This run uses the IHP SG13G2 PDK with a modified .lib file. The gates' delay, capacitance and power values were changed, so the results differ from those of the original IHP SG13G2. The other PDK files (.lef, .gds, wire RC) are unchanged.

## src/rtl/video_frame_analyzer.sv

```systemverilog
// rtl/video_frame_analyzer.sv - per-frame geometry, lock and width-consistency monitor for a sync/dval video stream
// Optional pixel checksum is compiled in with `define VFA_CHECKSUM_EN.
module video_frame_analyzer #(
  parameter int CNT_W      = 12,
  parameter int EXP_WIDTH  = 640,
  parameter int EXP_HEIGHT = 480
) (
  input  logic             px_clk,
  input  logic             sys_rst,
  input  logic             vsync_i,
  input  logic             hsync_i,
  input  logic             dval_i,
  input  logic [7:0]       rdata_i,
  input  logic [7:0]       gdata_i,
  input  logic [7:0]       bdata_i,
  output logic [CNT_W-1:0] width_o,
  output logic [CNT_W-1:0] height_o,
  output logic [15:0]      frame_cnt_o,
  output logic [31:0]      checksum_o,
  output logic             width_err_o,
  output logic             locked_o,
  output logic             frame_done_o
);

  typedef enum logic {IDLE, MEASURE} state_t;

  localparam logic [CNT_W-1:0] CNT_MAX = '1;

  state_t state, state_nxt;

  logic vs_r, hs_r, dv_r;
  logic vs_p, hs_p;
  logic vs_rise, hs_rise, dv_q;

  logic [CNT_W-1:0] pix_cnt, line_cnt, ref_width;
  logic             err;
  logic             match_streak;

  logic [CNT_W-1:0] pix_eff, lines_eff, ref_eff;
  logic             err_eff, line_close, active_close, first_line, frame_match;

  // Sync history resets high so a sync already asserted at reset release is not an edge.
  always_ff @(posedge px_clk or posedge sys_rst) begin
    if (sys_rst) begin
      vs_r    <= 1'b1;
      hs_r    <= 1'b1;
      vs_p    <= 1'b1;
      hs_p    <= 1'b1;
      dv_r    <= 1'b0;
      vs_rise <= 1'b0;
      hs_rise <= 1'b0;
      dv_q    <= 1'b0;
    end else begin
      vs_r    <= vsync_i;
      hs_r    <= hsync_i;
      dv_r    <= dval_i;
      vs_p    <= vs_r;
      hs_p    <= hs_r;
      vs_rise <= vs_r & ~vs_p;
      hs_rise <= hs_r & ~hs_p;
      dv_q    <= dv_r;
    end
  end

  // Effective per-cycle values: the current pixel is folded into a line closing on the same cycle.
  always_comb begin
    pix_eff      = (dv_q && pix_cnt != CNT_MAX) ? pix_cnt + CNT_W'(1) : pix_cnt;
    line_close   = hs_rise | vs_rise;
    active_close = line_close && (pix_eff != '0);
    first_line   = (line_cnt == '0);
    ref_eff      = (active_close && first_line) ? pix_eff : ref_width;
    err_eff      = err | (active_close && !first_line && (pix_eff != ref_width));
    lines_eff    = (active_close && line_cnt != CNT_MAX) ? line_cnt + CNT_W'(1) : line_cnt;
    frame_match  = (ref_eff == CNT_W'(EXP_WIDTH)) && (lines_eff == CNT_W'(EXP_HEIGHT)) && !err_eff;
  end

  always_ff @(posedge px_clk or posedge sys_rst) begin
    if (sys_rst) state <= IDLE;
    else         state <= state_nxt;
  end

  always_comb begin
    state_nxt = state;
    case (state)
      IDLE:    if (vs_rise) state_nxt = MEASURE;
      MEASURE: state_nxt = MEASURE;
      default: state_nxt = IDLE;
    endcase
  end

  always_ff @(posedge px_clk or posedge sys_rst) begin
    if (sys_rst) begin
      pix_cnt      <= '0;
      line_cnt     <= '0;
      ref_width    <= '0;
      err          <= 1'b0;
      match_streak <= 1'b0;
      width_o      <= '0;
      height_o     <= '0;
      frame_cnt_o  <= '0;
      width_err_o  <= 1'b0;
      locked_o     <= 1'b0;
      frame_done_o <= 1'b0;
    end else begin
      frame_done_o <= 1'b0;
      if (state == IDLE) begin
        pix_cnt   <= '0;
        line_cnt  <= '0;
        ref_width <= '0;
        err       <= 1'b0;
      end else if (vs_rise) begin
        width_o      <= ref_eff;
        height_o     <= lines_eff;
        width_err_o  <= err_eff;
        frame_cnt_o  <= frame_cnt_o + 16'd1;
        frame_done_o <= 1'b1;
        locked_o     <= frame_match && match_streak;
        match_streak <= frame_match;
        pix_cnt      <= '0;
        line_cnt     <= '0;
        ref_width    <= '0;
        err          <= 1'b0;
      end else begin
        pix_cnt   <= line_close ? '0 : pix_eff;
        line_cnt  <= lines_eff;
        ref_width <= ref_eff;
        err       <= err_eff;
      end
    end
  end

`ifdef VFA_CHECKSUM_EN
  logic [7:0]  r_r, g_r, b_r;
  logic [9:0]  px_sum_q;
  logic [31:0] sum, sum_eff;

  // RGB is summed one stage early so px_sum_q lines up with dv_q.
  always_comb begin
    sum_eff = dv_q ? sum + {22'd0, px_sum_q} : sum;
  end

  always_ff @(posedge px_clk or posedge sys_rst) begin
    if (sys_rst) begin
      r_r        <= '0;
      g_r        <= '0;
      b_r        <= '0;
      px_sum_q   <= '0;
      sum        <= '0;
      checksum_o <= '0;
    end else begin
      r_r      <= rdata_i;
      g_r      <= gdata_i;
      b_r      <= bdata_i;
      px_sum_q <= {2'b00, r_r} + {2'b00, g_r} + {2'b00, b_r};
      if (state == IDLE) begin
        sum <= '0;
      end else if (vs_rise) begin
        checksum_o <= sum_eff;
        sum        <= '0;
      end else begin
        sum <= sum_eff;
      end
    end
  end
`else
  logic unused_rgb;
  assign unused_rgb = ^{rdata_i, gdata_i, bdata_i};
  assign checksum_o = '0;
`endif

endmodule

```

## config.mk

```make
export PLATFORM = ihp-sg13g2
export DESIGN_NAME = video_frame_analyzer
export DESIGN_NICKNAME = d
export VERILOG_FILES = /design/src/rtl/video_frame_analyzer.sv
export SDC_FILE = /design/constraint.sdc
export NUM_CORES = 1
export LEC_CHECK = 0
export BUFFER_PORTS_ARGS = -buffer_cell sg13g2_buf_2
export CAP_MARGIN = 20
export CORE_ASPECT_RATIO = 1.5
export CORE_UTILIZATION = 40
export DETAILED_ROUTE_END_ITERATION = 8
export LIB_FILES = /design/modified/sg13g2_stdcell_typ_1p20V_25C.lib
export PLACE_DENSITY = 0.66
export SETUP_SLACK_MARGIN = 0.3
export SYNTH_ARGS = -nofsm -noshare
export SYNTH_HDL_FRONTEND = slang
export SYNTH_SLANG_ARGS = --single-unit
```

## constraint.sdc

```tcl
create_clock -name px_clk -period 3.5 [get_ports px_clk]
set_input_delay 0.7 -clock px_clk [delete_from_list [all_inputs] [get_ports px_clk]]
set_output_delay 0.7 -clock px_clk [all_outputs]
set_load 0.1 [all_outputs]
```

## ihp-sg13g2_excerpts/config.mk

```make
# Excerpt of ihp-sg13g2/config.mk
# A value set with ?= is a default, which the design's own settings replace.
export DONT_USE_CELLS += \
sg13g2_lgcp_1 \
sg13g2_sighold \
sg13g2_slgcp_1 \
sg13g2_dfrbp_2
export MIN_ROUTING_LAYER    ?= Metal2
export MAX_ROUTING_LAYER    ?= Metal5
```

## ihp-sg13g2_excerpts/tech.lef

```lef
# Excerpt of ihp-sg13g2/lef/sg13g2_tech.lef
LAYER Metal1
  TYPE ROUTING ;
  DIRECTION HORIZONTAL ;
  PITCH 0.42 ;
  WIDTH 0.16 ;
END Metal1
LAYER Metal2
  TYPE ROUTING ;
  DIRECTION VERTICAL ;
  PITCH 0.48 ;
  WIDTH 0.20 ;
END Metal2
LAYER Metal3
  TYPE ROUTING ;
  DIRECTION HORIZONTAL ;
  PITCH 0.42 ;
  WIDTH 0.20 ;
END Metal3
LAYER Metal4
  TYPE ROUTING ;
  DIRECTION VERTICAL ;
  PITCH 0.48 ;
  WIDTH 0.20 ;
END Metal4
LAYER Metal5
  TYPE ROUTING ;
  DIRECTION HORIZONTAL ;
  PITCH 0.42 ;
  WIDTH 0.20 ;
END Metal5
# Excerpt of ihp-sg13g2/lef/sg13g2_stdcell.lef
SITE CoreSite
  CLASS CORE ;
  SIZE 0.48 BY 3.78 ;
END CoreSite
```

## ihp-sg13g2_excerpts/setRC.tcl

```tcl
# Excerpt of ihp-sg13g2/setRC.tcl
# Resistance in kohm and capacitance in pF, per um of wire. Final timing uses extracted values instead.
set_layer_rc -layer Metal2 -resistance 2.53519E-03 -capacitance 1.69121E-04
set_layer_rc -layer Metal3 -resistance 1.54329E-03 -capacitance 1.82832E-04
set_layer_rc -layer Metal4 -resistance 6.31424E-04 -capacitance 1.66454E-04
set_layer_rc -layer Metal5 -resistance 6.84051E-04 -capacitance 8.57431E-05
set_wire_rc -signal -resistance 2.07259E-03 -capacitance 1.73072E-04
set_wire_rc -clock -resistance 2.48603E-03 -capacitance 1.44812E-04
```

## ihp-sg13g2_excerpts/modified/cells.lib

```liberty
/* modified .lib: these are not the original PDK's values */
/* An excerpt, not the whole library; the values are the modified ones that the flow read. It holds,
   for a selection of cell families, the type with the most instances after synthesis of the first
   run. Some cells of the worst setup path after layout of the first run are included. Some of that
   path's arcs have their delay table, with only the index points near the path's slews and loads.
   Of an arc's conditions, only those that set its delay on the path are kept. The other tables are
   samples, cut to their first index points. Everything else is left out. */
/* /design/modified/sg13g2_stdcell_typ_1p20V_25C.lib (modified) */
library (sg13g2_stdcell_typ_1p20V_25C) {
  delay_model : table_lookup;
  capacitive_load_unit (1,pf);
  leakage_power_unit : "1pW";
  time_unit : "1ns";
  voltage_unit : "1V";
  nom_voltage : 1.2;
  power_lut_template (POWER_7x7ds1) {
    variable_1 : input_transition_time;
    variable_2 : total_output_net_capacitance;
  }
  lu_table_template (TIMING_DELAY_7x7ds1) {
    variable_1 : input_net_transition;
    variable_2 : total_output_net_capacitance;
  }
  power_lut_template (passive_POWER_7x1ds1) {
    variable_1 : input_transition_time;
  }
  cell (sg13g2_a21o_2) {
    area : 14.5152;
    pin (X) {
      direction : "output";
      function : "((A1*A2)+B1)";
      max_capacitance : 0.6;
      timing () {
        related_pin : "A2";
        timing_sense : positive_unate;
        timing_type : combinational;
        when : "!B1";
        cell_rise (TIMING_DELAY_7x7ds1) {
          index_1 ("0.174, 0.3294, 0.6408");
          index_2 ("0.001, 0.0468, 0.078");
          values ( \
            "0.140739, 0.215319, 0.256978", \
            "0.177147, 0.254779, 0.296188", \
            "0.230801, 0.314205, 0.35586" \
          );
        }
      }
    }
    pin (A1) {
      direction : "input";
      capacitance : 0.00284076;
    }
    pin (A2) {
      direction : "input";
      capacitance : 0.00283453;
    }
    pin (B1) {
      direction : "input";
      capacitance : 0.00269356;
    }
  }
  cell (sg13g2_a21oi_1) {
    area : 9.072;
    cell_leakage_power : 115.622;
    pin (Y) {
      direction : "output";
      function : "!((A1*A2)+B1)";
      max_capacitance : 0.3;
    }
    pin (A1) {
      direction : "input";
      capacitance : 0.00295364;
    }
    pin (A2) {
      direction : "input";
      capacitance : 0.0029885;
    }
    pin (B1) {
      direction : "input";
      capacitance : 0.00282072;
    }
  }
  cell (sg13g2_and2_1) {
    area : 9.072;
    cell_leakage_power : 86.6943;
    pin (X) {
      direction : "output";
      function : "(A*B)";
      max_capacitance : 0.3;
      timing () {
        related_pin : "A";
        timing_sense : positive_unate;
        timing_type : combinational;
        cell_rise (TIMING_DELAY_7x7ds1) {
          index_1 ("0.0186, 0.0966, 0.174");
          index_2 ("0.001, 0.0234");
          values ( \
            "0.0729272, 0.14859", \
            "0.108336, 0.18507", \
            "0.131572, 0.209215" \
          );
        }
      }
    }
    pin (A) {
      direction : "input";
      capacitance : 0.0019832;
    }
    pin (B) {
      direction : "input";
      capacitance : 0.00197817;
    }
  }
  cell (sg13g2_buf_1) {
    area : 7.2576;
    cell_leakage_power : 65.087;
    pin (X) {
      direction : "output";
      function : "A";
      max_capacitance : 0.3;
      timing () {
        related_pin : "A";
        timing_sense : positive_unate;
        timing_type : combinational;
        cell_rise (TIMING_DELAY_7x7ds1) {
          index_1 ("0.0186, 0.0966");
          index_2 ("0.001, 0.0234, 0.039");
          values ( \
            "0.054174, 0.125693, 0.173191", \
            "0.090442, 0.162659, 0.210234" \
          );
        }
      }
      internal_power () {
        related_pin : "A";
        rise_power (POWER_7x7ds1) {
          index_1 ("0.0186, 0.0966, 0.174");
          index_2 ("0.001, 0.0234");
          values ( \
            "0.00680016, 0.00728806", \
            "0.00647723, 0.00687714", \
            "0.00652244, 0.00681581" \
          );
        }
      }
    }
    pin (A) {
      direction : "input";
      capacitance : 0.00226339;
    }
  }
  cell (sg13g2_dfrbpq_1) {
    area : 48.9888;
    cell_leakage_power : 576.883;
    pin (Q) {
      direction : "output";
      function : "IQ";
      max_capacitance : 0.3;
      timing () {
        related_pin : "CLK";
        timing_sense : non_unate;
        timing_type : rising_edge;
        cell_rise (TIMING_DELAY_7x7ds1) {
          index_1 ("0.0186, 0.0966");
          index_2 ("0.0234, 0.039");
          values ( \
            "0.274729, 0.328441", \
            "0.32203, 0.375886" \
          );
        }
      }
    }
    pin (CLK) {
      direction : "input";
      capacitance : 0.00182799;
      internal_power () {
        rise_power (passive_POWER_7x1ds1) {
          index_1 ("0.0186, 0.0966, 0.174");
          values ( \
            "0.0123724, 0.0119398, 0.0119693" \
          );
        }
      }
    }
    pin (D) {
      direction : "input";
      capacitance : 0.000936949;
    }
    pin (RESET_B) {
      direction : "input";
      capacitance : 0.0033572;
    }
    ff (IQ,IQN) {
      clear : "RESET_B'";
      clocked_on : "CLK";
      next_state : "D";
    }
  }
  cell (sg13g2_inv_1) {
    area : 5.4432;
    cell_leakage_power : 55.4428;
    pin (Y) {
      direction : "output";
      function : "!(A)";
      max_capacitance : 0.3;
      timing () {
        related_pin : "A";
        timing_sense : negative_unate;
        timing_type : combinational;
        cell_rise (TIMING_DELAY_7x7ds1) {
          index_1 ("0.0186, 0.0966, 0.174");
          index_2 ("0.001, 0.0234, 0.039");
          values ( \
            "0.0189195, 0.0781051, 0.117886", \
            "0.0366467, 0.117189, 0.158555", \
            "0.0455026, 0.148148, 0.194338" \
          );
        }
      }
    }
    pin (A) {
      direction : "input";
      capacitance : 0.00240866;
    }
  }
  cell (sg13g2_mux2_1) {
    area : 18.144;
    cell_leakage_power : 189.681;
    pin (X) {
      direction : "output";
      function : "(!S*A0)+(S*A1)";
      max_capacitance : 0.3;
      timing () {
        related_pin : "S";
        timing_sense : positive_unate;
        timing_type : combinational;
        when : "(!A0 * A1)";
        cell_rise (TIMING_DELAY_7x7ds1) {
          index_1 ("0.0966, 0.174, 0.3294");
          index_2 ("0.001, 0.0234, 0.039");
          values ( \
            "0.0782557, 0.126466, 0.156685", \
            "0.0943333, 0.143307, 0.173588", \
            "0.118207, 0.168853, 0.199211" \
          );
        }
      }
      internal_power () {
        related_pin : "S";
        rise_power (POWER_7x7ds1) {
          index_1 ("0.0186, 0.0966");
          index_2 ("0.001, 0.0234");
          values ( \
            "0.0145228, 0.0151318", \
            "0.0143767, 0.0149548" \
          );
        }
      }
    }
    pin (A0) {
      direction : "input";
      capacitance : 0.002002;
    }
    pin (A1) {
      direction : "input";
      capacitance : 0.00207692;
    }
    pin (S) {
      direction : "input";
      capacitance : 0.00363622;
    }
  }
  cell (sg13g2_nand2_1) {
    area : 7.2576;
    cell_leakage_power : 64.184;
    pin (Y) {
      direction : "output";
      function : "!(A*B)";
      max_capacitance : 0.3;
    }
    pin (A) {
      direction : "input";
      capacitance : 0.00202015;
    }
    pin (B) {
      direction : "input";
      capacitance : 0.00208468;
    }
  }
  cell (sg13g2_nand4_1) {
    area : 10.8864;
    pin (Y) {
      direction : "output";
      function : "!(A*B*C*D)";
      max_capacitance : 0.3;
      timing () {
        related_pin : "D";
        timing_sense : negative_unate;
        timing_type : combinational;
        cell_fall (TIMING_DELAY_7x7ds1) {
          index_1 ("0.0186, 0.0966, 0.174");
          index_2 ("0.001, 0.0234, 0.039");
          values ( \
            "0.079638, 0.250454, 0.368101", \
            "0.104442, 0.278386, 0.396379", \
            "0.12144, 0.300899, 0.419409" \
          );
        }
      }
    }
    pin (A) {
      direction : "input";
      capacitance : 0.00200972;
    }
    pin (B) {
      direction : "input";
      capacitance : 0.00210724;
    }
    pin (C) {
      direction : "input";
      capacitance : 0.00212035;
    }
    pin (D) {
      direction : "input";
      capacitance : 0.00209954;
    }
  }
  cell (sg13g2_nor2_1) {
    area : 7.2576;
    cell_leakage_power : 57.2172;
    pin (Y) {
      direction : "output";
      function : "!(A+B)";
      max_capacitance : 0.3;
    }
    pin (A) {
      direction : "input";
      capacitance : 0.00206766;
    }
    pin (B) {
      direction : "input";
      capacitance : 0.00198496;
    }
  }
  cell (sg13g2_nor4_2) {
    area : 21.7728;
    pin (Y) {
      direction : "output";
      function : "!(A+B+C+D)";
      max_capacitance : 0.6;
      timing () {
        related_pin : "B";
        timing_sense : negative_unate;
        timing_type : combinational;
        cell_rise (TIMING_DELAY_7x7ds1) {
          index_1 ("0.174, 0.3294, 0.6408");
          index_2 ("0.001, 0.0468, 0.078");
          values ( \
            "0.186838, 0.540719, 0.774164", \
            "0.215504, 0.591453, 0.826154", \
            "0.250092, 0.681719, 0.926673" \
          );
        }
      }
    }
    pin (A) {
      direction : "input";
      capacitance : 0.00391604;
    }
    pin (B) {
      direction : "input";
      capacitance : 0.00388767;
    }
    pin (C) {
      direction : "input";
      capacitance : 0.003857;
    }
    pin (D) {
      direction : "input";
      capacitance : 0.0037631;
    }
  }
  cell (sg13g2_o21ai_1) {
    area : 9.072;
    cell_leakage_power : 143.103;
    pin (Y) {
      direction : "output";
      function : "!((A1+A2)*B1)";
      max_capacitance : 0.3;
      timing () {
        related_pin : "A1";
        timing_sense : negative_unate;
        timing_type : combinational;
        cell_rise (TIMING_DELAY_7x7ds1) {
          index_1 ("0.0186, 0.0966");
          index_2 ("0.001, 0.0234, 0.039");
          values ( \
            "0.0721888, 0.241517, 0.357463", \
            "0.102976, 0.276515, 0.392766" \
          );
        }
      }
    }
    pin (A1) {
      direction : "input";
      capacitance : 0.00333783;
    }
    pin (A2) {
      direction : "input";
      capacitance : 0.00330719;
    }
    pin (B1) {
      direction : "input";
      capacitance : 0.00317753;
    }
  }
  cell (sg13g2_or2_1) {
    area : 9.072;
    cell_leakage_power : 120.64;
    pin (X) {
      direction : "output";
      function : "(A+B)";
      max_capacitance : 0.3;
      timing () {
        related_pin : "A";
        timing_sense : positive_unate;
        timing_type : combinational;
        cell_rise (TIMING_DELAY_7x7ds1) {
          index_1 ("0.0186, 0.0966, 0.174");
          index_2 ("0.001, 0.0234, 0.039");
          values ( \
            "0.0682037, 0.148033, 0.200587", \
            "0.113172, 0.193634, 0.246252", \
            "0.142171, 0.223685, 0.276254" \
          );
        }
      }
    }
    pin (A) {
      direction : "input";
      capacitance : 0.00160469;
    }
    pin (B) {
      direction : "input";
      capacitance : 0.00149313;
    }
  }
  cell (sg13g2_tielo) {
    area : 7.2576;
    cell_leakage_power : 42.8075;
    pin (L_LO) {
      direction : "output";
      function : "0";
    }
  }
  cell (sg13g2_xnor2_1) {
    area : 14.5152;
    cell_leakage_power : 222.034;
    pin (Y) {
      direction : "output";
      function : "!(A^B)";
      max_capacitance : 0.3;
      timing () {
        related_pin : "A";
        timing_sense : non_unate;
        timing_type : combinational;
        cell_rise (TIMING_DELAY_7x7ds1) {
          index_1 ("0.0186, 0.0966");
          index_2 ("0.001, 0.0234");
          values ( \
            "0.0630995, 0.216241", \
            "0.0950478, 0.253556" \
          );
        }
      }
    }
    pin (A) {
      direction : "input";
      capacitance : 0.00550935;
    }
    pin (B) {
      direction : "input";
      capacitance : 0.00498654;
    }
  }
}
```

The following results are with the modified .lib, not the original.
The excerpt's cells in the synthesized netlist of the first run
Instances and area: dfrbpq_1 (count 90, total area 4409.0 um^2); buf_1 (count 53, total area 384.7 um^2); nand2_1 (count 44, total area 319.3 um^2); nor2_1 (count 37, total area 268.5 um^2); o21ai_1 (count 23, total area 208.7 um^2); mux2_1 (count 22, total area 399.2 um^2); xnor2_1 (count 21, total area 304.8 um^2); a21oi_1 (count 16, total area 145.2 um^2); inv_1 (count 16, total area 87.1 um^2); and2_1 (count 15, total area 136.1 um^2); nand4_1 (count 13, total area 141.5 um^2); or2_1 (count 4, total area 36.3 um^2); nor4_2 (count 3, total area 65.3 um^2); a21o_2 (count 1, total area 14.5 um^2); tielo (count 1, total area 7.3 um^2); types not in the excerpt (18) (count 114, total area 1340.6 um^2); all cells (count 473, total area 8268.0 um^2).

Slew, load and delay along the final worst setup path of the first run
Loads are pin plus wire capacitance. Wire resistance can move a delay away from a plain table lookup.

Path type: register -> register. Clock arrival at the launching flip-flop: 0.3185 ns.

Arcs: dfrbpq_1 (timing arc CLK to Q, edges rise to rise, wire delay to the input 0.0000 ns, input transition 0.0302 ns, load capacitance 0.0298 pF, cell delay 0.3035 ns); nand4_1 (timing arc D to Y, edges rise to fall, wire delay to the input 0.0003 ns, input transition 0.1567 ns, load capacitance 0.0258 pF, cell delay 0.3137 ns); nor4_2 (timing arc B to Y, edges fall to rise, wire delay to the input 0.0007 ns, input transition 0.2939 ns, load capacitance 0.0195 pF, cell delay 0.3587 ns); a221oi_1 (timing arc A2 to Y, edges rise to fall, wire delay to the input 0.0002 ns, input transition 0.2900 ns, load capacitance 0.0080 pF, cell delay 0.1685 ns); nor4_2 (timing arc A to Y, edges fall to rise, wire delay to the input 0.0002 ns, input transition 0.1161 ns, load capacitance 0.0320 pF, cell delay 0.4130 ns); a21o_2 (timing arc A2 to X, edges rise to rise, wire delay to the input 0.0003 ns, input transition 0.4021 ns, load capacitance 0.0207 pF, cell delay 0.2236 ns); buf_1 (timing arc A to X, edges rise to rise, wire delay to the input 0.0000 ns, input transition 0.0603 ns, load capacitance 0.0239 pF, cell delay 0.1466 ns); mux2_1 (timing arc S to X, edges rise to rise, wire delay to the input 0.0005 ns, input transition 0.1129 ns, load capacitance 0.0070 pF, cell delay 0.0945 ns); nand4_1 (timing arc D to Y, edges rise to fall, wire delay to the input 0.0002 ns, input transition 0.0321 ns, load capacitance 0.0060 pF, cell delay 0.1218 ns); nor4_2 (timing arc C to Y, edges fall to rise, wire delay to the input 0.0001 ns, input transition 0.1096 ns, load capacitance 0.0082 pF, cell delay 0.2034 ns); a21o_1 (timing arc A2 to X, edges rise to rise, wire delay to the input 0.0001 ns, input transition 0.1685 ns, load capacitance 0.0014 pF, cell delay 0.1332 ns).

Data arrival time: 2.8015 ns. Data required time: 3.6781 ns. Path slack: 0.8766 ns.

The following results are with the modified .lib, not the original.
==> impl_metrics.env, run 1 <==
export IMPL_crit_top_cell="sg13g2_nor4_2"
export IMPL_yosys_top_cell_by_area="sg13g2_dfrbpq_1"
export IMPL_floorplan_core_area_um2=20400
export IMPL_synth_ff_latch_count=90
export IMPL_placed_area_um2=8630
export IMPL_cts_repair_timing_setup_buffer_count=0
export IMPL_cts_sink_count=90
export IMPL_pwr_share_seq=0.515
export IMPL_critical_path_startpoint_type="register"
export IMPL_period_share=0.750
export IMPL_detail_route_wirelength_metal2_mm=8.29
export IMPL_rows=46
export IMPL_path_max_fanout=8
export IMPL_grt_total_usage=0.0623
export IMPL_initialDrtViolationCount=222
export IMPL_wl_per_cell_um=26.4
export IMPL_antenna_diode_count=0
export IMPL_drv_max_cap_violation_count=0
export IMPL_max_freq_mhz=381
export IMPL_seq_area_frac_synth=0.533
export IMPL_tritoncts="built"
export IMPL_power_switching_share=0.205
export IMPL_place_port_buffers=47
export IMPL_io_pin_count=104
export IMPL_dpl_hpwl_mm=11.4
export IMPL_pwrdens_nw_per_um2=359
export IMPL_vias_per_cell=6.08
export IMPL_route_vias_total=3313
export IMPL_fin_clk_skew_ps=6.08
export IMPL_finalWeightedCongestion=0.545
export IMPL_tritoncts_num_buffers=17
export IMPL_insertion_delay_ps=320
export IMPL_comb_power_share=0.158
export IMPL_crit_required_ps=3680
export IMPL_crit_path_end_kind="register"
export IMPL_path_class="reg2reg"
export IMPL_holdBufCountCts=0
export IMPL_setup_viol_count_final=0
export IMPL_post_cts_resized=0
export IMPL_pin_count_of_the_biggest_net_entering_global_routing=17
export IMPL_p_sw_mw=0.692
export IMPL_ant_nets=0
export IMPL_min_delay_path_depth=0
export IMPL_outcome="finished with violations"
export IMPL_die_area_um2=32200
export IMPL_chipHeight_um=211
export IMPL_yosys_most_used_dff="sg13g2_dfrbpq_1"
export IMPL_wl_metal4_um=501
export IMPL_timing_critical_path_cells="nand4_1, nor4_2, a221oi_1, nor4_2, a21o_2, buf_1, mux2_1, nand4_1, nor4_2, a21o_1"
export IMPL_portion_of_synthesized_cell_area_occupied_by_the_leading_cell_type=0.533
export IMPL_synth_cell_type_count=33
export IMPL_reg2regPathDepth=10
export IMPL_max_vdd_ir_drop_v=0.00375
export IMPL_finalHoldViolations=0
export IMPL_hp_class="reg2reg"
export IMPL_detail_route_drc_violations=0
export IMPL_crit_arrival_ps=2800
export IMPL_tap_cell_count=0
export IMPL_grt_antenna_before_repair=0
export IMPL_fin_tns_setup_ps=0
export IMPL_timing_max_slew_rel_slack=0.840
export IMPL_grt_first_pass_wirelength_mm=22.9
export IMPL_area_growth_pct=14.0
export IMPL_synth_cell_area_um2=8270
export IMPL_timing_worst_slew_pin_value_ps=402
export IMPL_internal_power_mw=2.69
export IMPL_post_route_cell_area_um2=9420
export IMPL_ys_top_cells_by_area="sg13g2_dfrbpq_1 (53%), sg13g2_mux2_1 (4.8%), sg13g2_buf_1 (4.7%), sg13g2_nand2_1 (3.9%), sg13g2_xnor2_1 (3.7%)"
export IMPL_h_tree_depth=4
export IMPL_total_leakage_power_nw=559
export IMPL_clk_transition_reported_paths_ps=30
export IMPL_postSynthCellCount=473
export IMPL_start_util=0.406
export IMPL_remaining_global_route_overflow=0
export IMPL_fanout_violations=1
export IMPL_final_max_slew_viol_count=0
export IMPL_clock_period_minus_worst_slack_ps=2620
export IMPL_detail_route_first_pass_iterations=4
export IMPL_first_global_vias=3434
export IMPL_synth_avg_cell_area_um2=17.5
export IMPL_failed_checks="fanout limit"
export IMPL_route_metal3_wl_mm=5.57
export IMPL_clock_tree_root_cell="sg13g2_buf_8"
export IMPL_rsz_0062_raised_after_global_routing="no"
export IMPL_slowest_cell_on_crit_path="sg13g2_nor4_2"
export IMPL_post_route_cells_drive_above_1_share=0.132
export IMPL_longest_individual_stage_delay_on_the_worst_path_ps=410
export IMPL_finalNetCount=570
export IMPL_clock_power_share=0.327
export IMPL_final_fill_count=1211
export IMPL_chipWidth_um=152
export IMPL_number_of_buffers_on_the_longest_clock_path=2
export IMPL_synth_commonest_cells="sg13g2_dfrbpq_1 (90), sg13g2_buf_1 (53), sg13g2_nand2_1 (44)"
export IMPL_most_frequently_used_cell_type_in_the_post_synthesis_netlist="sg13g2_dfrbpq_1"
export IMPL_wirelength_mm=14.4
export IMPL_yosysWarnings=1
final timing paths:
path | from | to | slack [ps]
max in group asynchronous | sys_rst | height_o[9] | 2060
max | pix_cnt[5] | locked_o | 880
max reg2reg | pix_cnt[5] | locked_o | 880
min reg2reg | dv_r | dv_q | 240
min | dv_r | dv_q | 240
min in group asynchronous | sys_rst | width_o[1] | 720
cell usage in the layout (no fill, tap or decap), drive strengths merged, types with 19 or more instances in the layout:
cell | Yosys | final
nand2 | 44 | 44
buf | 61 | 102
nand3 | 19 | 19
tielo | 1 | 32
nor2 | 37 | 37
xnor2 | 21 | 21
o21ai | 23 | 23
dfrbpq | 90 | 90
a21oi | 19 | 19
mux2 | 22 | 22
per-layer routing:
metal,vias to the layer above,global-route usage,part of all wire
Metal1,1743,-,-
Metal2,1500,0.170,0.58
Metal5,-,0,0.0018
Metal4,2,0.00284,0.035
Metal3,68,0.0868,0.39
power by group through the flow:
stage	clock [mW]	combinational (mW)	sequential, mW
floorplan	0	0.259	1.94
global placement	0	0.531	1.75
detailed placement	0	0.535	1.76
CTS	1.12	0.536	1.74
global route	1.16	0.563	1.75
finish	1.10	0.533	1.74
worst max-delay path, delay by kind of cell, from the launching register on:
| family | cells | cell delay (ps) |
|---|---|---|
| buffers and inverters | 1 | 150 |
| and+or+nand+nor | 5 | 1400 |
| muxes | 1 | 90 |
| DFF | 1 | 300 |
| AOI/OAI and AO/OA | 3 | 520 |
sequential cells by signal, indices dropped and copies added (netlist names), 12 cells and up:
register / count
width_o: 12
line_cnt: 12
height_o: 12
frame_cnt_o: 16
ref_width: 12
pix_cnt: 12
per-stage QoR:
stage	util	std cells	hold slack, ps	worst slack (ps)	power [mW]
floorplan	-	504	227	1340	2.20
global placement	0.424	522	238	929	2.29
detailed placement	0.424	522	231	856	2.29
CTS	0.463	545	249	840	3.40
global route	0.463	545	253	579	3.47
finish	0.463	545	244	877	3.38
final cells by class:
class / count / area [um2] / share of cell area
clock buffers: 23 / 793 / 0.0842
inverters: 16 / 87.1 / 0.00924
multi-input cells: 305 / 3240 / 0.344
flip-flops and latches: 90 / 4410 / 0.468
tie cells: 32 / 232 / 0.0246
repair buffers: 79 / 659 / 0.0699
cell families after synthesis:
kind of cell	Yosys count	share of synthesized area
multiplexers	22	0.0483
AND/OR/NAND/NOR	188	0.206
other	1	0.000878
buffers and inverters	77	0.0737
AO/OA/AOI/OAI	56	0.0693
XOR/XNOR	39	0.0685
flip-flops	90	0.533
Note: power is estimated with default switching activity, not from simulation.
==> run 2, diff against run 1 <==
ABC_AREA = 1   (was default)
PLACE_DENSITY = 0.69   (was 0.66)
clock period = 2.4 ns   (was 3.5 ns; I/O delays follow)
The following results are with the modified .lib, not the original.
==> impl_metrics.env, run 2 <==
export IMPL_longest_individual_stage_delay_on_the_worst_path_ps=240
export IMPL_route_vias_total=3828
export IMPL_fanout_violations=1
export IMPL_ant_nets=0
export IMPL_post_route_cells_drive_above_1_share=0.223
export IMPL_synth_ff_latch_count=90
export IMPL_clock_tree_root_cell="sg13g2_buf_8"
export IMPL_outcome="finished with violations"
export IMPL_most_frequently_used_cell_type_in_the_post_synthesis_netlist="sg13g2_dfrbpq_1"
export IMPL_wl_per_cell_um=22.0
export IMPL_failed_checks="fanout limit"
export IMPL_crit_path_end_kind="register"
export IMPL_fin_clk_skew_ps=5.90
export IMPL_portion_of_synthesized_cell_area_occupied_by_the_leading_cell_type=0.532
export IMPL_crit_top_cell="sg13g2_buf_1"
export IMPL_detail_route_wirelength_metal2_mm=9.21
export IMPL_start_util=0.407
export IMPL_critical_path_startpoint_type="register"
export IMPL_final_max_slew_viol_count=0
export IMPL_cts_sink_count=90
export IMPL_commonest_non_fill_non_tap_cell_in_the_layout="sg13g2_buf_1"
export IMPL_hp_class="reg2reg"
export IMPL_final_cell_mix="sg13g2_buf_1 (111), sg13g2_dfrbpq_1 (86), sg13g2_inv_1 (81), sg13g2_buf_2 (56), sg13g2_nand2_1 (53)"
export IMPL_clock_period_minus_worst_slack_ps=2380
export IMPL_period_share=0.990
export IMPL_reg2regPathDepth=26
export IMPL_yosysWarnings=1
export IMPL_crit_required_ps=2580
export IMPL_finalHoldViolations=0
export IMPL_ff_latch_area_um2=4420
export IMPL_tritoncts="built"
export IMPL_worstReg2RegEnd="pix_cnt[6]"
export IMPL_clk_transition_reported_paths_ps=30
export IMPL_number_of_cells_in_the_finished_layout_apart_from_fillers=710
export IMPL_max_freq_mhz=421
export IMPL_total_leakage_power_nw=527
export IMPL_first_global_vias=3743
export IMPL_floorplan_core_area_um2=20400
export IMPL_grt_first_pass_wirelength_mm=24.3
export IMPL_insertion_delay_ps=330
export IMPL_synth_cell_area_um2=8290
export IMPL_drv_max_cap_violation_count=0
export IMPL_crit_end="pix_cnt[6]"
export IMPL_tritoncts_num_buffers=17
export IMPL_multi_input_area_um2=3070
export IMPL_chipWidth_um=153
export IMPL_synth_avg_cell_area_um2=15.2
export IMPL_maxUsedRoutingLayer="Metal4"
export IMPL_crit_arrival_ps=2560
export IMPL_initialDrtViolationCount=192
export IMPL_ys_top_cells_by_area="sg13g2_dfrbpq_1 (53%), sg13g2_nand2_1 (6.6%), sg13g2_nand3_1 (5.7%), sg13g2_inv_1 (5.6%), sg13g2_buf_1 (3.9%)"
export IMPL_wirelength_mm=15.6
export IMPL_reg2reg_slack_ps=20
export IMPL_wl_metal4_um=716
export IMPL_postSynthCellCount=544
export IMPL_timing_worst_slew_pin_value_ps=272
export IMPL_yosys_most_used_dff="sg13g2_dfrbpq_1"
export IMPL_pwrdens_nw_per_um2=522
export IMPL_detail_route_first_pass_iterations=4
export IMPL_io_pin_count=104
export IMPL_setup_viol_count_final=0
export IMPL_synth_cell_type_count=29
export IMPL_largest_register_ff_count=16
export IMPL_slowest_cell_on_crit_path="sg13g2_dfrbpq_2"
export IMPL_rsz_0062_raised_after_global_routing="yes"
export IMPL_timing_max_slew_rel_slack=0.891
export IMPL_remaining_global_route_overflow=0
export IMPL_dpl_hpwl_mm=11.6
export IMPL_route_metal3_wl_mm=5.70
export IMPL_antenna_diode_count=0
export IMPL_grt_total_usage=0.0665
export IMPL_crit_start="pix_cnt[1]"
export IMPL_vias_per_cell=5.39
export IMPL_final_fill_count=1160
export IMPL_number_of_buffers_on_the_longest_clock_path=2
export IMPL_placedCellCount=614
export IMPL_synth_commonest_cells="sg13g2_dfrbpq_1 (90), sg13g2_inv_1 (85), sg13g2_nand2_1 (75)"
export IMPL_path_max_fanout=8
export IMPL_seq_area_frac_synth=0.532
export IMPL_fin_tns_setup_ps=0
export IMPL_max_flop_register="frame_cnt_o"
export IMPL_h_tree_depth=4
export IMPL_pin_count_of_the_biggest_net_entering_global_routing=17
export IMPL_path_class="reg2reg"
export IMPL_yosys_top_cell_by_area="sg13g2_dfrbpq_1"
export IMPL_max_vdd_ir_drop_v=0.00629
export IMPL_finalWeightedCongestion=0.541
export IMPL_chipHeight_um=211
export IMPL_area_growth_pct=24.9
export IMPL_tap_cell_count=0
export IMPL_rr_startpoint="pix_cnt[1]"
export IMPL_die_area_um2=32200
export IMPL_place_port_buffers=47
export IMPL_grt_antenna_before_repair=0
export IMPL_detail_route_drc_violations=0
export IMPL_finalNetCount=735
export IMPL_rows=46
[run 2: cell types whose count changed in the layout (fill, tap and decap cells not counted), sizes merged, moves of 17 or more]
cell and change:
buf +85, inv +74, mux2 -17, nand2 +61, nand3 +33, o21ai -18
[run 2: how the worst min path moves through the flow]
stage | from | to | slack (ps) | depth (start not counted)
global route | dval_i | dv_r | 220 | 1
floorplan | dv_r | dv_q | 230 | 0
global placement | dv_r | dv_q | 230 | 0
finish | dv_r | dv_q | 240 | 0
detailed placement | dv_r | dv_q | 230 | 0
CTS | dval_i | dv_r | 230 | 1
[run 2: what timing repair did]
item	CTS	global route
setup buffers	49	24
hold buffers	0	0
resized for setup	18	26
gates cloned	0	0
pin swaps	19	18
endpoints found under the setup margin	10	21
[run 2: routing by layer]
metal   up-vias  global-route usage
Metal2     1699               0.188
Metal4        0             0.00185
Metal5        -                   0
Metal3       97              0.0887
Metal1     2032                   -
[run 2: report_power, final]
| part | switching, mW | internal (mW) | total [mW] |
|---|---|---|---|
| Sequential | 0.0641 | 2.55 | 2.62 |
| Combinational | 0.794 | 0.369 | 1.16 |
| Clock | 0.399 | 1.22 | 1.62 |
[run 2: cell type report]
type | count | area share
flip-flops and latches | 90 | 0.426
clock buffers | 23 | 0.0766
multi-input cells | 311 | 0.296
repair buffers | 164 | 0.129
inverters | 90 | 0.0496
tie cells | 32 | 0.0224
[run 2: kinds of logic (layout without fill, tap and decap cells)]
logic type,count (synthesis),in the layout,share of synthesized area
xor gates and xnor gates,29,29,0.0508
DFF,90,90,0.532
buffers and inverters,142,277,0.112
and+or+nand+nor,253,253,0.268
muxes,5,5,0.0109
other,1,32,0.000875
AOI/OAI and AO/OA,24,24,0.0263
[run 2: critical path, delay by kind of cell, from the launching register on]
| family | cells | cell delay (ps) |
|---|---|---|
| DFF | 1 | 240 |
| and+or+nand+nor | 6 | 520 |
| buffers and inverters | 20 | 1490 |
[run 2: stage by stage]
step	cell area (um2)	utilization	hold WS (ps)	worst slack (ps)	power (mW)
after floorplan	8520	-	227	322	3.49
after global placement	8870	0.436	229	118	3.70
after detailed placement	8870	0.436	234	60.4	3.71
after CTS	10100	0.496	226	254	5.41
after global routing	10400	0.509	216	-111	5.58
final	10400	0.509	244	24.5	5.40
==> run 3, diff against run 2 <==
SETUP_SLACK_MARGIN = 0.4   (was 0.3)
The following results are with the modified .lib, not the original.
==> impl_metrics.env, run 3 (synthesis gave the netlist of run 2 again) <==
export IMPL_wirelength_mm=15.4
export IMPL_first_global_vias=3739
export IMPL_area_growth_pct=22.2
export IMPL_number_of_buffers_on_the_longest_clock_path=2
export IMPL_vias_per_cell=5.52
export IMPL_crit_required_ps=2580
export IMPL_final_cell_mix="sg13g2_dfrbpq_1 (88), sg13g2_inv_1 (81), sg13g2_buf_1 (74), sg13g2_buf_2 (58), sg13g2_nand2_1 (55)"
export IMPL_crit_top_cell="sg13g2_nand3_1"
export IMPL_dpl_hpwl_mm=11.7
export IMPL_post_route_cell_area_um2=10100
export IMPL_die_area_um2=32200
export IMPL_finalWeightedCongestion=0.527
export IMPL_ant_nets=0
export IMPL_largest_register_ff_count=16
export IMPL_crit_arrival_ps=2520
export IMPL_detail_route_first_pass_iterations=4
export IMPL_finalHoldViolations=0
export IMPL_insertion_delay_ps=330
export IMPL_cp_top_family="simple AND/OR/NAND/NOR gates"
export IMPL_failed_checks="fanout limit"
export IMPL_holdBufCountCts=0
export IMPL_io_pin_count=104
export IMPL_critical_path_startpoint_type="register"
export IMPL_initialDrtViolationCount=170
export IMPL_cts_sink_count=90
export IMPL_fanout_violations=1
export IMPL_cp_num_buf_inv=5
export IMPL_chipWidth_um=153
export IMPL_place_port_buffers=47
export IMPL_post_route_cells_drive_above_1_share=0.237
export IMPL_total_leakage_power_nw=530
export IMPL_remaining_global_route_overflow=0
export IMPL_wl_per_cell_um=22.8
export IMPL_tap_cell_count=0
export IMPL_fin_clk_skew_ps=12.5
export IMPL_detail_route_wirelength_metal2_mm=9.02
export IMPL_drv_max_cap_violation_count=0
export IMPL_grt_antenna_before_repair=0
export IMPL_timing_worst_slew_pin_value_ps=377
export IMPL_path_class="reg2reg"
export IMPL_tritoncts_num_buffers=17
export IMPL_rsz_0062_raised_after_global_routing="yes"
export IMPL_max_flop_register="frame_cnt_o"
export IMPL_placed_area_um2=8860
export IMPL_antenna_diode_count=0
export IMPL_slowest_cell_on_crit_path="sg13g2_dfrbpq_2"
export IMPL_fin_tns_setup_ps=0
export IMPL_timing_max_slew_rel_slack=0.850
export IMPL_pin_count_of_the_biggest_net_entering_global_routing=17
export IMPL_rows=46
export IMPL_h_tree_depth=4
export IMPL_tritoncts="built"
export IMPL_period_share=0.974
export IMPL_floorplan_core_area_um2=20400
export IMPL_grt_first_pass_wirelength_mm=24.2
export IMPL_outcome="finished with violations"
export IMPL_max_freq_mhz=428
export IMPL_detail_route_drc_violations=0
export IMPL_grt_total_usage=0.0667
export IMPL_longest_individual_stage_delay_on_the_worst_path_ps=230
export IMPL_chipHeight_um=211
export IMPL_clock_period_minus_worst_slack_ps=2340
export IMPL_commonest_non_fill_non_tap_cell_in_the_layout="sg13g2_dfrbpq_1"
export IMPL_setup_viol_count_final=0
export IMPL_timing_critical_path_cells="nand3_1, nor2_2, buf_1, nand4_1, nand2_1, nand2_2, nand2_1, nor2_1, nand3_1, buf_2, nand4_1, inv_2, nand3_1, inv_2, nand2_2, inv_2, nand3_1, nand2_2, nor2b_2, nand3_1, nand2_1"
export IMPL_route_metal3_wl_mm=5.87
export IMPL_crit_path_end_kind="register"
export IMPL_clk_transition_reported_paths_ps=30
export IMPL_max_vdd_ir_drop_v=0.0101
export IMPL_wl_metal4_um=529
export IMPL_hp_class="reg2reg"
export IMPL_route_vias_total=3733
export IMPL_finalNetCount=701
export IMPL_start_util=0.407
export IMPL_path_max_fanout=8
export IMPL_final_max_slew_viol_count=0
export IMPL_clock_tree_root_cell="sg13g2_buf_8"
export IMPL_pwrdens_nw_per_um2=530
export IMPL_total_power_mw=5.37
## run 3: report_power, final
group | switching [mW] | internal, mW
sequential | 0.0649 | 2.55
combinational | 0.780 | 0.352
clock | 0.401 | 1.22
## run 3: what timing repair did
| action | 4_1_cts | 5_1_grt |
|---|---|---|
| resized for setup | 20 | 30 |
| pin swaps | 16 | 14 |
| setup endpoints to repair | 20 | 47 |
| setup buffers | 27 | 12 |
## run 3: cell type report
type                    count  area, um2
flip-flops and latches     90       4410
clock buffers              23        793
tie cells                  32        232
fillers                  1204      10200
repair buffers            130       1100
multi-input cells         311       3080
inverters                  90        513
## run 3: worst paths after layout
| check | startpoint | to | slack, ps | cells after the start |
|---|---|---|---|---|
| worst max-delay path | pix_cnt[2] | locked_o | 60 | 21 |
| worst min-delay path | dv_r | dv_q | 250 | 0 |
| worst max register to register | pix_cnt[2] | locked_o | 60 | 21 |
| worst min register to register | dv_r | dv_q | 250 | 0 |
| max in group asynchronous | sys_rst | width_o[5] | 1290 | 5 |
| min in group asynchronous | sys_rst | frame_cnt_o[5] | 460 | 2 |
## run 3: through the flow
step / util / hold slack, ps / worst slack [ps] / std cells
6_report: 0.498 / 245 / 61.9 / 676
5_1_grt: 0.498 / 234 / -142 / 676
4_1_cts: 0.488 / 236 / 170 / 664
3_5_place_dp: 0.435 / 238 / -21.2 / 614
3_3_place_gp: 0.435 / 232 / 111 / 614
2_1_floorplan: - / 227 / 350 / 575
## run 3: worst register-to-register path, stage by stage, from the launching register on
cell	delay, ps
sg13g2_dfrbpq_2	230
sg13g2_nand3_1	120
sg13g2_nor2_2	140
sg13g2_buf_1	100
sg13g2_nand4_1	170
sg13g2_nand2_1	70
sg13g2_nand2_2	90
sg13g2_nand2_1	50
sg13g2_nor2_1	40
sg13g2_nand3_1	70
sg13g2_buf_2	140
sg13g2_nand4_1	140
sg13g2_inv_2	50
sg13g2_nand3_1	120
sg13g2_inv_2	50
sg13g2_nand2_2	90
sg13g2_inv_2	40
sg13g2_nand3_1	100
sg13g2_nand2_2	60
sg13g2_nor2b_2	170
sg13g2_nand3_1	90
sg13g2_nand2_1	40
## run 3: metal layers
layer	vias up	GRT usage	part of all wire
Metal2	1682	0.189	0.59
Metal5	-	0	0
Metal1	1957	-	-
Metal3	94	0.0894	0.38
Metal4	0	0.000852	0.034
